[config.mk]
export PLATFORM = asap7
export DESIGN_NAME = player_move_ctrl
export DESIGN_NICKNAME = d
export VERILOG_FILES = /design/src/rtl/player_move_ctrl.sv
export SDC_FILE = /design/constraint.sdc
export NUM_CORES = 1
export LEC_CHECK = 0
export BUFFER_PORTS_ARGS = -buffer_cell BUFx3_ASAP7_75t_R
export CORE_MARGIN = 1
export CORE_UTILIZATION = 45
export CORNER = TC
export DETAILED_ROUTE_END_ITERATION = 6
export GPL_ROUTABILITY_DRIVEN = 0
export PLACE_DENSITY = 0.74
export SETUP_SLACK_MARGIN = 50.0
export SLEW_MARGIN = 20
export SYNTH_ARGS = -nofsm -noshare
export SYNTH_HDL_FRONTEND = slang
export SYNTH_SLANG_ARGS = --single-unit
[constraint.sdc]
# times in ps, capacitances in fF
create_clock -name clk -period 305 [get_ports clk]
set_input_delay 30.5 -clock clk [delete_from_list [all_inputs] [get_ports clk]]
set_output_delay 30.5 -clock clk [all_outputs]
set_load 0.5 [all_outputs]
[src/rtl/player_move_ctrl.sv]
// Turn and movement sequencer for two board tokens on a serpentine tile path.
// Hops the current player one tile per STEP_FRAMES frame ticks and drives both sprite positions.
module player_move_ctrl #(
    parameter int COLS        = 8,
    parameter int ROWS        = 4,
    parameter int TILE_PX     = 32,
    parameter int ORIGIN_X    = 64,
    parameter int ORIGIN_Y    = 48,
    parameter int STEP_FRAMES = 2
) (
    input  logic       clk,
    input  logic       rst_n,
    input  logic       frame_tick,
    input  logic       start,
    input  logic [2:0] dice,
    input  logic       game_reset,
    output logic [9:0] p1_x,
    output logic [9:0] p1_y,
    output logic [9:0] p2_x,
    output logic [9:0] p2_y,
    output logic       turn,
    output logic       busy,
    output logic       done,
    output logic       won,
    output logic       winner,
    output logic       top_id
);

    localparam int CW = (COLS > 1) ? $clog2(COLS) : 1;
    localparam int RW = (ROWS > 1) ? $clog2(ROWS) : 1;
    localparam int FW = (STEP_FRAMES > 1) ? $clog2(STEP_FRAMES) : 1;

    localparam logic [CW-1:0] COL_MAX = CW'(COLS - 1);
    localparam logic [RW-1:0] ROW_MAX = RW'(ROWS - 1);
    // The path ends on the right if the top row runs left to right, else on the left.
    localparam logic [CW-1:0] END_COL = (((ROWS - 1) % 2) == 0) ? COL_MAX : '0;
    localparam logic [FW-1:0] TICK_LAST = FW'(STEP_FRAMES - 1);

    localparam logic [9:0] X1_RST = 10'(ORIGIN_X);
    localparam logic [9:0] X2_RST = 10'(ORIGIN_X + 16);
    localparam logic [9:0] Y_RST  = 10'(ORIGIN_Y + (ROWS - 1) * TILE_PX + 8);

    typedef enum logic [2:0] {
        S_IDLE,
        S_WAIT,
        S_HOP,
        S_FINISH,
        S_WIN,
        S_DONE_WIN
    } state_t;

    state_t        state_q, state_d;
    logic [CW-1:0] col_q [2];
    logic [CW-1:0] col_d [2];
    logic [RW-1:0] row_q [2];
    logic [RW-1:0] row_d [2];
    logic          turn_q;
    logic          mover_q;
    logic [2:0]    steps_q;
    logic [FW-1:0] tick_cnt;
    logic [CW-1:0] hop_col;
    logic [RW-1:0] hop_row;
    logic          hop_is_last;

    function automatic logic [9:0] x_of(input logic [CW-1:0] c, input logic p2);
        return 10'(ORIGIN_X + int'(c) * TILE_PX + (p2 ? 16 : 0));
    endfunction

    function automatic logic [9:0] y_of(input logic [RW-1:0] r);
        return 10'(ORIGIN_Y + (ROWS - 1 - int'(r)) * TILE_PX + 8);
    endfunction

    // Serpentine step for the moving token: along the row, or up at the row end.
    always_comb begin
        hop_col = col_q[mover_q];
        hop_row = row_q[mover_q];
        if (!row_q[mover_q][0] && col_q[mover_q] != COL_MAX) begin
            hop_col = col_q[mover_q] + 1'b1;
        end else if (row_q[mover_q][0] && col_q[mover_q] != '0) begin
            hop_col = col_q[mover_q] - 1'b1;
        end else begin
            hop_row = row_q[mover_q] + 1'b1;
        end
        hop_is_last = (hop_row == ROW_MAX) && (hop_col == END_COL);
    end

    always_comb begin
        col_d = col_q;
        row_d = row_q;
        if (state_q == S_HOP) begin
            col_d[mover_q] = hop_col;
            row_d[mover_q] = hop_row;
        end
    end

    always_comb begin
        state_d = state_q;
        case (state_q)
            S_IDLE:     if (start && dice != 3'd0 && dice != 3'd7) state_d = S_WAIT;
            S_WAIT:     if (frame_tick && tick_cnt == TICK_LAST) state_d = S_HOP;
            S_HOP: begin
                if (hop_is_last)          state_d = S_WIN;
                else if (steps_q == 3'd1) state_d = S_FINISH;
                else                      state_d = S_WAIT;
            end
            S_FINISH:   state_d = S_IDLE;
            S_WIN:      state_d = S_DONE_WIN;
            S_DONE_WIN: state_d = S_DONE_WIN;
            default:    state_d = S_IDLE;
        endcase
        if (game_reset) state_d = S_IDLE;
    end

    always_ff @(posedge clk or negedge rst_n) begin
        if (!rst_n) begin
            state_q  <= S_IDLE;
            col_q    <= '{default: '0};
            row_q    <= '{default: '0};
            turn_q   <= 1'b0;
            mover_q  <= 1'b0;
            steps_q  <= '0;
            tick_cnt <= '0;
            p1_x     <= X1_RST;
            p1_y     <= Y_RST;
            p2_x     <= X2_RST;
            p2_y     <= Y_RST;
        end else if (game_reset) begin
            state_q  <= S_IDLE;
            col_q    <= '{default: '0};
            row_q    <= '{default: '0};
            turn_q   <= 1'b0;
            mover_q  <= 1'b0;
            steps_q  <= '0;
            tick_cnt <= '0;
            p1_x     <= X1_RST;
            p1_y     <= Y_RST;
            p2_x     <= X2_RST;
            p2_y     <= Y_RST;
        end else begin
            state_q <= state_d;
            col_q   <= col_d;
            row_q   <= row_d;
            // Coordinates follow the post-hop tile so they appear with done.
            p1_x    <= x_of(col_d[0], 1'b0);
            p1_y    <= y_of(row_d[0]);
            p2_x    <= x_of(col_d[1], 1'b1);
            p2_y    <= y_of(row_d[1]);
            case (state_q)
                S_IDLE: begin
                    if (state_d == S_WAIT) begin
                        mover_q  <= turn_q;
                        steps_q  <= dice;
                        tick_cnt <= '0;
                    end
                end
                S_WAIT: begin
                    if (frame_tick) tick_cnt <= (state_d == S_HOP) ? '0 : tick_cnt + 1'b1;
                end
                S_HOP: begin
                    steps_q <= steps_q - 1'b1;
                    if (state_d == S_FINISH) turn_q <= ~turn_q;
                end
                default: ;
            endcase
        end
    end

    assign turn   = turn_q;
    assign busy   = (state_q == S_WAIT) || (state_q == S_HOP);
    assign done   = (state_q == S_FINISH) || (state_q == S_WIN);
    assign won    = (state_q == S_WIN) || (state_q == S_DONE_WIN);
    assign winner = won & mover_q;
    assign top_id = busy ? mover_q : turn_q;

endmodule

==> key figures, run 1 <==
STA
  • Final worst path period share: 100.6%
  • Max_slew headroom: 71.96%
  • Clk_skew: 4.825 ps
  • RSZ-0062 raised after global routing: yes
  • Fmax: 3259 MHz
  • Final worst setup slack: -1.807 ps
  • Final hold vios: 0
  • Worst slew pin tran: 89.73 ps
  • Final min period: 306.8 ps
  • # setup viols final: 1
  • Final setup TNS: -1.807 ps
  • Count of final max-slew check failures: 0

Pwr
  • Switching power: 0.06047 mW
  • Register share of total power: 40.0%
  • Combinational Power Share: 23.6%
  • VDD IR max: 1.179 mV
  • Sw Share: 33.03%
  • Static leakage: 36.12 nW
  • PD cells: 4750 mW/mm2
  • Clock share of power: 36.4%
  • Internal power: 0.1225 mW

Critical path
  • Flop-to-flop setup slack: -2 ps
  • Setup crit start: mover_q
  • Critical path class: flip-flop to flip-flop
  • Worst r2r src: mover_q
  • CP required: 338 ps
  • CP Capture Type: flip-flop
  • CP Launch Type: flip-flop
  • Crit path DAT: 340 ps
  • Crit-path max FO: 11

Cells and area
  • Share of layout cells above drive strength 1: 40.38%
  • Utilization after layout: 57.96%
  • Final Net Count: 325
  • Ant diodes: 0
  • Synth-to-Final Area Change: 25.14%
  • Final cell count without fillers: 377

Clock network
  • Clock buffer count from CTS: 5
  • CTS tree: done
  • CTS max path bufs: 2
  • CTS sink cnt: 29
  • Clock-pin slew on the worst setup and hold paths: 28 ps
  • Worst skew pair latency: 49 ps
  • CTS root buf: BUFx2
  • CTS H-Tree Depth: 2

Synth
  • Unique masters post-synth: 38
  • Synth Cell Area: 30.79 um2
  • Most used DFF post-synth: DFFASRHQNx1
  • Yosys reg bits: 29
  • Seq/Total Area, Yosys: 35.70%
  • Synth warn: 1
  • Async SR Flop Fraction: 100.0%
  • Syn Area/Cell: 0.1305 um2
  • Post-Synthesis Cells: 236

Die
  • CORE AREA: 66.48 um2
  • Ports: 54
  • Row count: 30
  • Initial Utilization: 46.32%
  • DIE WIDTH: 10.27 um
  • Die height: 10.27 um
  • Die area: 105.5 um2

Global route
  • Pin count of the biggest net entering global routing: 30
  • GR Overflow Total: 0
  • Overall routing resource usage: 6.698%
  • Number of global-route vias before repair: 2015
  • Global-route wire length before repair: 929 um

Routing
  • WL M4: 52 um
  • Initial DRC count: 76
  • Drt wl/cell: 1.467 um
  • Drt drc: 0
  • M3 WL post-DR: 267 um
  • Wire length on M2: 209 um
  • Avg Vias per Cell: 5.743
  • First-pass DRT Iterations: 4
  • Total wire length: 553 um
  • Via count: 2165
  • Routed Antenna Nets: 0

Run
  • # Max-Cap Violations: 0

Place
  • DP Wirelength: 444.4 um
  • Post-Place Cells: 357
  • Port bufs: 27

Min path
  • Worst Hold Class: input port to asynchronous set/reset pin

Outcome
  • Failing checks: setup timing
  • Outcome: finished, violations left
through the flow:
step	setup slack, ps	hold WS (ps)	power [mW]	cell area [um2]
after floorplan	-16.23	3.832	0.1064	33.32
after global placement	-5.245	44.89	0.1096	35.95
after detailed placement	-8.505	44.64	0.1102	35.95
after CTS	-0.8788	3.024	0.1819	38.24
after global routing	-8.911	2.063	0.1907	38.53
final	-1.807	2.620	0.1830	38.53
sequential cells by signal, indices dropped and copies added, names as in the netlist, 2 cells and up:
| register | count |
|---|---|
| col_q | 6 |
| p1_x | 3 |
| p1_y | 2 |
| p2_x | 3 |
| p2_y | 2 |
| row_q | 4 |
| state_q | 3 |
| steps_q | 3 |
path summary, 6_finish.rpt:
path	end	cells past startpoint
hold / removal	col_q[5]	2
setup / recovery	mover_q	7
hold reg to reg	steps_q[2]	2
max in group asynchronous	p2_y[7]	2
min in group clk	tick_cnt	3
setup reg to reg	mover_q	7
power by group through the flow:
stage / logic [mW] / registers [mW] / clock network [mW]
after global placement: 0.0342 / 0.0755 / 0
after floorplan: 0.0308 / 0.0756 / 0
after global routing: 0.0459 / 0.0733 / 0.0715
after detailed placement: 0.0347 / 0.0755 / 0
after CTS: 0.0410 / 0.0732 / 0.0678
final: 0.0432 / 0.0732 / 0.0667
worst max-delay path, cell delays in order (launching register included):
cell and delay [ps]:
DFFASRHQNx1 67, BUFx6f 29, OR2x2 25, OA22x2 25, OR5x1 53, AO21x1 31
OR5x1 49, OAI21x1 10
metal layers:
| metal | share of wire, % | track usage [%] |
|---|---|---|
| M2 | 38 | 14.68 |
| M5 | 4.2 | 2.570 |
| M7 | 0 | 0 |
| M4 | 9.4 | 2.433 |
| M3 | 48 | 13.09 |
| M6 | 0 | 0 |
logic make-up (layout without fill, tap and decap cells):
logic type	after synthesis	after routing	synth area share, %
simple gates	79	79	24.67
buf+inv	68	96	15.10
compound gates	52	52	21.12
flops	29	29	35.70
xor+xnor	6	6	3.125
other cells	2	55	0.2841
Yosys cell counts, types with 4 or more instances:
cell type	n	area (um2)
BUFx2	35	2.552
DFFASRHQNx1	29	10.99
INVx1	24	1.050
AO21x1	19	1.662
AND2x2	18	1.575
NOR2x1	15	1.312
AND3x1	10	0.8748
NAND2x1	10	0.8748
AOI21x1	5	0.5832
BUFx3	5	0.4374
NOR3x1	5	0.8019
OR2x2	5	0.4374
OR3x1	5	0.4374
AO221x1	4	0.5832
AO31x2	4	0.9331
OA21x2	4	0.4082
XOR2x2	4	0.6415
placed cells by master (no fill, tap or decap), types with 2 or more instances in the layout:
master	count
XOR2x2	4
AND5x1	2
AND2x4	4
AO31x2	4
NOR3x1	5
AO21x1	15
AOI211x1	2
OA211x2	2
AO32x1	3
AOI21x1	5
AO221x1	4
BUFx3	54
NOR2x1	15
AO21x2	5
BUFx6f	9
XNOR2x2	2
NAND2x1	9
TIEHIx1	34
DFFASRHQNx1	29
BUFx2	7
TIELOx1	21
INVx1	22
OR2x2	4
OAI21x1	3
INVx2	3
OA21x2	4
OR5x1	2
OR3x1	4
AO211x2	2
AND2x2	16
AND3x1	9
AND4x1	3
cell type report:
cell class	count	area, um2
fill	357	27.95
timing repair buffer	64	6.109
tie	55	2.406
clock buffer	7	0.6124
sequential	29	10.99
multi-input combinational	137	15.53
tap	60	1.750
inverter	25	1.137
timing repair:
| item | CTS | global route |
|---|---|---|
| setup buffers | 11 | 1 |
| endpoints found under the hold margin | 26 | 0 |
| pin swaps | 15 | 6 |
| setup endpoints to repair | 26 | 32 |
| hold buffers | 1 | 0 |
| gates resized for setup | 13 | 3 |
Power figures use the tool's default switching activity.
==> inputs of run 2 (changes only) <==
--- a/config.mk
+++ b/config.mk
@@ -11,6 +11,7 @@
 export CORNER = TC
 export DETAILED_ROUTE_END_ITERATION = 6
 export GPL_ROUTABILITY_DRIVEN = 0
+export MAX_ROUTING_LAYER = M5
 export PLACE_DENSITY = 0.74
 export SETUP_SLACK_MARGIN = 50.0
 export SLEW_MARGIN = 20
==> key figures, run 2 (synthesis gave the netlist of run 1 again) <==
Outcome
  • Outcome: finished, violations left (unchanged)
  • Failing checks: setup timing (unchanged)

Min path
  • Hold depth: 3
  • Hold Path End: tick_cnt
  • Worst Min Path Start: frame_tick
  • Worst Hold Class: input port to flip-flop (was input port to asynchronous set/reset pin)

Critical path
  • Worst Reg2Reg Path Length in Cells: 7 (unchanged)
  • Slowest cell on the critical path: DFFASRHQNx1 (unchanged)
  • Slowest cell delay on critical path: 66 ps (was 67 ps)
  • CP Launch Type: flip-flop (unchanged)
  • Worst r2r src: mover_q (unchanged)
  • CP Capture Type: flip-flop (unchanged)
  • Flop-to-flop setup slack: -2 ps (about the same)
  • CP Cell Sequence: BUFx6f > NOR3x1 > AO21x2 > OR5x1 > AO21x1 > OR5x1 > OAI21x1 (was BUFx6f > OR2x2 > OA22x2 > OR5x1 > AO21x1 > OR5x1 > OAI21x1)
  • Critical path class: flip-flop to flip-flop (unchanged)
  • RR Endpoint: mover_q (unchanged)
  • Critical path's most frequent cell: OR5x1 (unchanged)
  • Crit-path max FO: 11 (unchanged)
  • CP required: 340 ps (was 338 ps)
  • Crit path DAT: 342 ps (was 340 ps)

Die
  • Die area: 105.5 um2 (unchanged)
  • Die height: 10.27 um (unchanged)
  • Row count: 30 (unchanged)
  • DIE WIDTH: 10.27 um (unchanged)
  • Ports: 54 (unchanged)
  • CORE AREA: 66.48 um2 (unchanged)
  • Initial Utilization: 46.32% (unchanged)

Routing
  • M3 WL post-DR: 272 um (was 267 um)
  • Initial DRC count: 52 (was 76)
  • Wire length on M2: 232 um (was 209 um)
  • Drt drc: 0 (unchanged)
  • Via count: 2222 (was 2165)
  • First-pass DRT Iterations: 3 (was 4)
  • Routed Antenna Nets: 0 (unchanged)
  • Total wire length: 570 um (was 553 um)
  • Drt wl/cell: 1.504 um (was 1.467 um)
  • Avg Vias per Cell: 5.863 (was 5.743)
  • WL M4: 45 um (was 52 um)
  • Max layer used: M5 (unchanged)

Pwr
  • Register share of total power: 35.2% (was 40.0%)
  • Internal power: 0.1436 mW (was 0.1225 mW)
  • Static leakage: 36.86 nW (was 36.12 nW)
  • PD cells: 5317 mW/mm2 (was 4750 mW/mm2)
  • Clock share of power: 44.0% (was 36.4%)
  • Combinational Power Share: 20.9% (was 23.6%)
  • Sw Share: 31.01% (was 33.03%)
  • VDD IR max: 1.453 mV (was 1.179 mV)
  • Switching power: 0.06457 mW (was 0.06047 mW)

Clock network
  • CTS max path bufs: 2 (unchanged)
  • Worst skew pair latency: 51 ps (was 49 ps)
  • Clock-pin slew on the worst setup and hold paths: 28 ps (about the same)
  • CTS tree: done (unchanged)
  • Clock buffer count from CTS: 5 (unchanged)
  • CTS sink cnt: 29 (unchanged)
  • CTS H-Tree Depth: 2 (unchanged)
  • CTS root buf: BUFx2 (unchanged)

STA
  • Clk_skew: 5.376 ps (was 4.825 ps)
  • # setup viols final: 1 (unchanged)
  • Final hold vios: 0 (unchanged)
  • Final worst path period share: 100.7% (was 100.6%)
  • Worst hold slack: 11.91 ps (was 2.620 ps)
  • Fmax: 3255 MHz (was 3259 MHz)
  • Max_slew headroom: 71.98% (was 71.96%)
  • RSZ-0062 raised after global routing: yes (unchanged)
  • Count of final max-slew check failures: 0 (unchanged)
  • Final worst setup slack: -2.203 ps (was -1.807 ps)
  • Final min period: 307.2 ps (was 306.8 ps)
  • Worst slew pin tran: 89.67 ps (was 89.73 ps)

Cells and area
  • Ant diodes: 0 (unchanged)
  • Top reg by flops: col_q (unchanged)
  • Final Net Count: 326 (was 325)
  • Synth-to-Final Area Change: 27.18% (was 25.14%)
  • Most common cell after layout, fill and taps aside: BUFx3 (unchanged)
  • Most frequent cells in the layout: BUFx3 (55), TIEHIx1 (34), DFFASRHQNx1 (29), INVx1 (22), TIELOx1 (21) (was BUFx3 (54), TIEHIx1 (34), DFFASRHQNx1 (29), INVx1 (22), TIELOx1 (21))
  • Regs by FF count: col_q x6, row_q x4 (unchanged)
  • Filler cells: 375 (was 357)
  • Utilization after layout: 58.90% (was 57.96%)
  • Max FFs per register: 6 (unchanged)
  • Share of layout cells above drive strength 1: 41.38% (was 40.38%)

Global route
  • Pin count of the biggest net entering global routing: 30 (unchanged)
  • Overall routing resource usage: 8.738% (was 6.698%)
  • Number of global-route vias before repair: 1987 (was 2015)
  • GR Overflow Total: 0 (unchanged)
  • Global-route wire length before repair: 927 um (was 929 um)

Place
  • Place WS: -7.457 ps (was -8.505 ps)
  • Port bufs: 27 (unchanged)
  • DP Wirelength: 443.4 um (was 444.4 um)

Run
  • # Max-Cap Violations: 0 (unchanged)
## run 2: cell types whose count changed in the layout (fill, tap and decap cells not counted), sizes merged
cell	before	now
BUF	71	73
## run 2: layout make-up
class	instances	area (um2)	share of cell area [%]
multi-input cells	137	15.82	40.39
well taps	60	1.750	4.468
flip-flops and latches	29	10.99	28.07
repair buffers	65	6.124	15.64
tie cells	55	2.406	6.143
inverters	25	1.152	2.941
clock buffers	8	0.9185	2.345
## run 2: critical path, delay by kind of cell, from the launching register on
family,cells,cell delay (ps)
compound gates,3,71
buf+inv,1,28
flops,1,66
simple gates,3,126
## run 2: what timing repair did
| item | 4_1_cts | 5_1_grt |
|---|---|---|
| hold buffers | 1 | 1 |
| endpoints found under the hold margin | 29 | 6 |
| gates resized for setup | 15 | 4 |
| endpoints found under the setup margin | 26 | 32 |
| pin swaps | 15 | 4 |
| setup buffers | 9 | 3 |
| gates cloned | 0 | 0 |
## run 2: layer usage
| layer | vias to the layer above | track usage (%) |
|---|---|---|
| M4 | 28 | 1.984 |
| M6 | 0 | - |
| M1 | 868 | - |
| M5 | 0 | 2.609 |
| M2 | 1200 | 15.48 |
| M7 | - | - |
| M3 | 126 | 12.83 |
## run 2: how the worst max path moves through the flow
| stage | startpoint | to | slack, ps | cells past startpoint |
|---|---|---|---|---|
| 6_report | mover_q | mover_q | -2 | 7 |
| 5_1_grt | mover_q | mover_q | -8 | 7 |
| 4_1_cts | mover_q | p2_y[6] | -1 | 8 |
| 3_5_place_dp | mover_q | mover_q | -7 | 7 |
| 3_3_place_gp | mover_q | mover_q | -5 | 7 |
| 2_1_floorplan | mover_q | mover_q | -16 | 9 |
## run 2: power groups by stage
stage	clock, mW	combinational, mW	sequential, mW
CTS	0.0919	0.0410	0.0732
global route	0.0962	0.0461	0.0732
floorplan	0	0.0308	0.0756
global placement	0	0.0341	0.0755
detailed placement	0	0.0345	0.0755
finish	0.0915	0.0435	0.0732
## run 2: stage by stage
| stage | total power [mW] | setup TNS [ps] | instances | cell area (um2) |
|---|---|---|---|---|
| global route | 0.2155 | -11.52 | 379 | 39.16 |
| detailed placement | 0.1101 | -7.457 | 357 | 35.95 |
| global placement | 0.1096 | -5.487 | 357 | 35.95 |
| floorplan | 0.1064 | -16.23 | 289 | 33.32 |
| finish | 0.2082 | -2.203 | 379 | 39.16 |
| CTS | 0.2060 | -2.404 | 375 | 38.61 |
==> inputs of run 3 (changes only) <==
--- a/config.mk
+++ b/config.mk
@@ -5,14 +5,14 @@
 export SDC_FILE = /design/constraint.sdc
 export NUM_CORES = 1
 export LEC_CHECK = 0
-export BUFFER_PORTS_ARGS = -buffer_cell BUFx3_ASAP7_75t_R
 export CORE_MARGIN = 1
 export CORE_UTILIZATION = 45
 export CORNER = TC
 export DETAILED_ROUTE_END_ITERATION = 6
+export DONT_BUFFER_PORTS = 1
 export GPL_ROUTABILITY_DRIVEN = 0
 export MAX_ROUTING_LAYER = M5
-export PLACE_DENSITY = 0.74
+export PLACE_DENSITY = 0.66
 export SETUP_SLACK_MARGIN = 50.0
 export SLEW_MARGIN = 20
 export SYNTH_ARGS = -nofsm -noshare
==> key figures, run 3 (synthesis gave the netlist of run 1 again) <==
Outcome
  • Failing checks: hold timing, setup timing (was setup timing)
  • Outcome: finished, violations left (unchanged)

Global route
  • GR Overflow Total: 0 (unchanged)
  • Overall routing resource usage: 9.193% (was 8.738%)
  • Global-route wire length before repair: 966 um (was 927 um)
  • Number of global-route vias before repair: 1997 (was 1987)
  • Pin count of the biggest net entering global routing: 30 (unchanged)

STA
  • Final worst path period share: 101.3% (was 100.7%)
  • Final hold vios: 20 (was 0)
  • Clk_skew: 5.095 ps (was 5.376 ps)
  • # setup viols final: 1 (unchanged)
  • Final worst setup slack: -4.093 ps (was -2.203 ps)
  • Max_slew headroom: 59.66% (was 71.98%)
  • Count of final max-slew check failures: 0 (unchanged)
  • RSZ-0062 raised after global routing: yes (unchanged)
  • Worst slew pin tran: 129.1 ps (was 89.67 ps)
  • Final min period: 309.1 ps (was 307.2 ps)
  • Worst hold slack: -28.51 ps (was 11.91 ps)
  • Fmax: 3235 MHz (was 3255 MHz)

Routing
  • Drt wl/cell: 1.682 um (was 1.504 um)
  • Avg Vias per Cell: 6.095 (was 5.863)
  • Initial DRC count: 19 (was 52)
  • Via count: 2182 (was 2222)
  • First-pass DRT Iterations: 4 (was 3)
  • Routed Antenna Nets: 0 (unchanged)
  • Total wire length: 602 um (was 570 um)
  • Drt drc: 0 (unchanged)

Clock network
  • CTS sink cnt: 29 (unchanged)
  • CTS tree: done (unchanged)
  • CTS root buf: BUFx2 (unchanged)
  • Clock buffer count from CTS: 5 (unchanged)
  • Worst skew pair latency: 50 ps (was 51 ps)
  • CTS max path bufs: 2 (unchanged)
  • Hold_buf cts: 3 (was 1)
  • CTS H-Tree Depth: 2 (unchanged)
  • Clock-pin slew on the worst setup and hold paths: 28 ps (about the same)

Die
  • Die height: 10.27 um (unchanged)
  • DIE WIDTH: 10.27 um (unchanged)
  • Ports: 54 (unchanged)
  • Die area: 105.5 um2 (unchanged)
  • Row count: 30 (unchanged)
  • CORE AREA: 66.48 um2 (unchanged)
  • Initial Utilization: 46.32% (unchanged)

Pwr
  • PD cells: 5211 mW/mm2 (was 5317 mW/mm2)
  • Switching power: 0.05970 mW (was 0.06457 mW)
  • Sw Share: 30.97% (was 31.01%)
  • Register share of total power: 38.0% (was 35.2%)
  • Static leakage: 33.20 nW (was 36.86 nW)
  • Internal power: 0.1330 mW (was 0.1436 mW)
  • Clock share of power: 44.4% (was 44.0%)
  • Post-route total power: 0.1928 mW (was 0.2082 mW)
  • VDD IR max: 1.773 mV (was 1.453 mV)
  • Combinational Power Share: 17.6% (was 20.9%)

Cells and area
  • Most common cell after layout, fill and taps aside: TIEHIx1 (was BUFx3)
  • Multi-input gate area: 15.72 um2 (was 15.82 um2)
  • Regs by FF count: col_q x6, row_q x4 (unchanged)
  • FF/Latch Area: 10.99 um2 (unchanged)
  • Filler cells: 382 (was 375)
  • Max FFs per register: 6 (unchanged)
  • Ant diodes: 0 (unchanged)
  • Most frequent cells in the layout: TIEHIx1 (34), BUFx3 (33), DFFASRHQNx1 (29), INVx1 (22), TIELOx1 (21) (was BUFx3 (55), TIEHIx1 (34), DFFASRHQNx1 (29), INVx1 (22), TIELOx1 (21))
  • Share of layout cells above drive strength 1: 37.58% (was 41.38%)
  • Synth-to-Final Area Change: 20.12% (was 27.18%)
  • Final Net Count: 305 (was 326)
  • Top reg by flops: col_q (unchanged)

Critical path
  • Critical path class: flip-flop to flip-flop (unchanged)
  • Worst r2r src: mover_q (unchanged)
  • CP required: 339 ps (was 340 ps)
  • Slowest cell on the critical path: DFFASRHQNx1 (unchanged)
  • Crit-path max FO: 6 (was 11)
  • CP Capture Type: flip-flop (unchanged)
  • Slowest cell delay on critical path: 74 ps (was 66 ps)
  • Flop-to-flop setup slack: -4 ps (was -2 ps)
  • Cell family contributing the most delay on the critical path: simple AND/OR/NAND/NOR gates (unchanged)
  • Crit path buf inv count: 1 (unchanged)
  • Worst Reg2Reg Path Length in Cells: 7 (unchanged)
  • Setup crit start: mover_q (unchanged)
  • CP Launch Type: flip-flop (unchanged)
  • Crit path DAT: 343 ps (was 342 ps)
  • CP Cell Sequence: BUFx6f > AND2x2 > AO21x1 > OR5x1 > AO21x1 > OR5x1 > OAI21x1 (was BUFx6f > NOR3x1 > AO21x2 > OR5x1 > AO21x1 > OR5x1 > OAI21x1)
  • RR Endpoint: mover_q (unchanged)

Min path
  • Hold depth: 1 (was 3)
  • Worst Min Path Start: game_reset (was frame_tick)
  • Hold Path End: col_q[1] (was tick_cnt)
  • Worst Hold Class: input port to flip-flop (unchanged)

Place
  • DP Wirelength: 458.8 um (was 443.4 um)
  • Port bufs: 0 (was 27)
  • Place WS: -8.711 ps (was -7.457 ps)

Run
  • # Max-Cap Violations: 0 (unchanged)
run 3: changes by cell type in the layout (fill, tap and decap cells not counted), sizes merged:
cell  change
OA21      +1
BUF      -22
run 3: power by group through the flow:
stage / Clock (mW) / Sequential [mW] / Combinational, mW
floorplan: 0 / 0.0756 / 0.0308
global placement: 0 / 0.0755 / 0.0270
detailed placement: 0 / 0.0756 / 0.0273
CTS: 0.0872 / 0.0732 / 0.0330
global route: 0.0898 / 0.0734 / 0.0363
finish: 0.0856 / 0.0732 / 0.0339
run 3: through the flow:
step | cells | util (%) | instance area (um2) | setup TNS, ps
6_report | 358 | 55.64 | 36.99 | -4.093
5_1_grt | 358 | 55.64 | 36.99 | -24.16
4_1_cts | 352 | 54.08 | 35.95 | -2.169
3_5_place_dp | 333 | 50.92 | 33.85 | -8.711
3_3_place_gp | 333 | 50.92 | 33.85 | -5.548
2_1_floorplan | 289 | - | 33.32 | -16.23
run 3: worst max-delay path by stage:
stage,slack [ps],cells past startpoint,to
CTS,-2,7,mover_q
detailed placement,-9,7,mover_q
global route,-11,7,mover_q
finish,-4,7,mover_q
global placement,-6,7,mover_q
floorplan,-16,9,mover_q
run 3: layout make-up:
class | count | share of cell area (%)
Multi-Input combinational cell | 138 | 42.49
Sequential cell | 29 | 29.72
Timing Repair Buffer | 43 | 11.15
Tie cell | 55 | 6.504
Tap cell | 60 | 4.730
Inverter | 25 | 3.114
Clock buffer | 8 | 2.286
run 3: what timing repair did:
action                                  in CTS  in global routing
endpoints found under the setup margin      24                 30
gates resized for setup                      9                  8
cloned                                       2                  0
pin swaps                                   11                 15
setup buffers                                6                  6
endpoints found under the hold margin       50                 20
run 3: routing by layer:
metal | vias up | routed length [um] | GRT usage, %
M7 | - | 0 | -
M3 | 143 | 298 | 14.38
M4 | 40 | 50 | 2.433
M6 | 0 | 0 | -
M1 | 827 | - | -
M5 | 0 | 28 | 2.220
M2 | 1172 | 224 | 15.37
run 3: worst reg2reg max path, delay by kind of cell, from the launching register on:
family / cells / stage delay (ps)
AND/OR/NAND/NOR: 3 / 129
flip-flops: 1 / 74
AO/OA/AOI/OAI: 3 / 62
buffers and inverters: 1 / 30
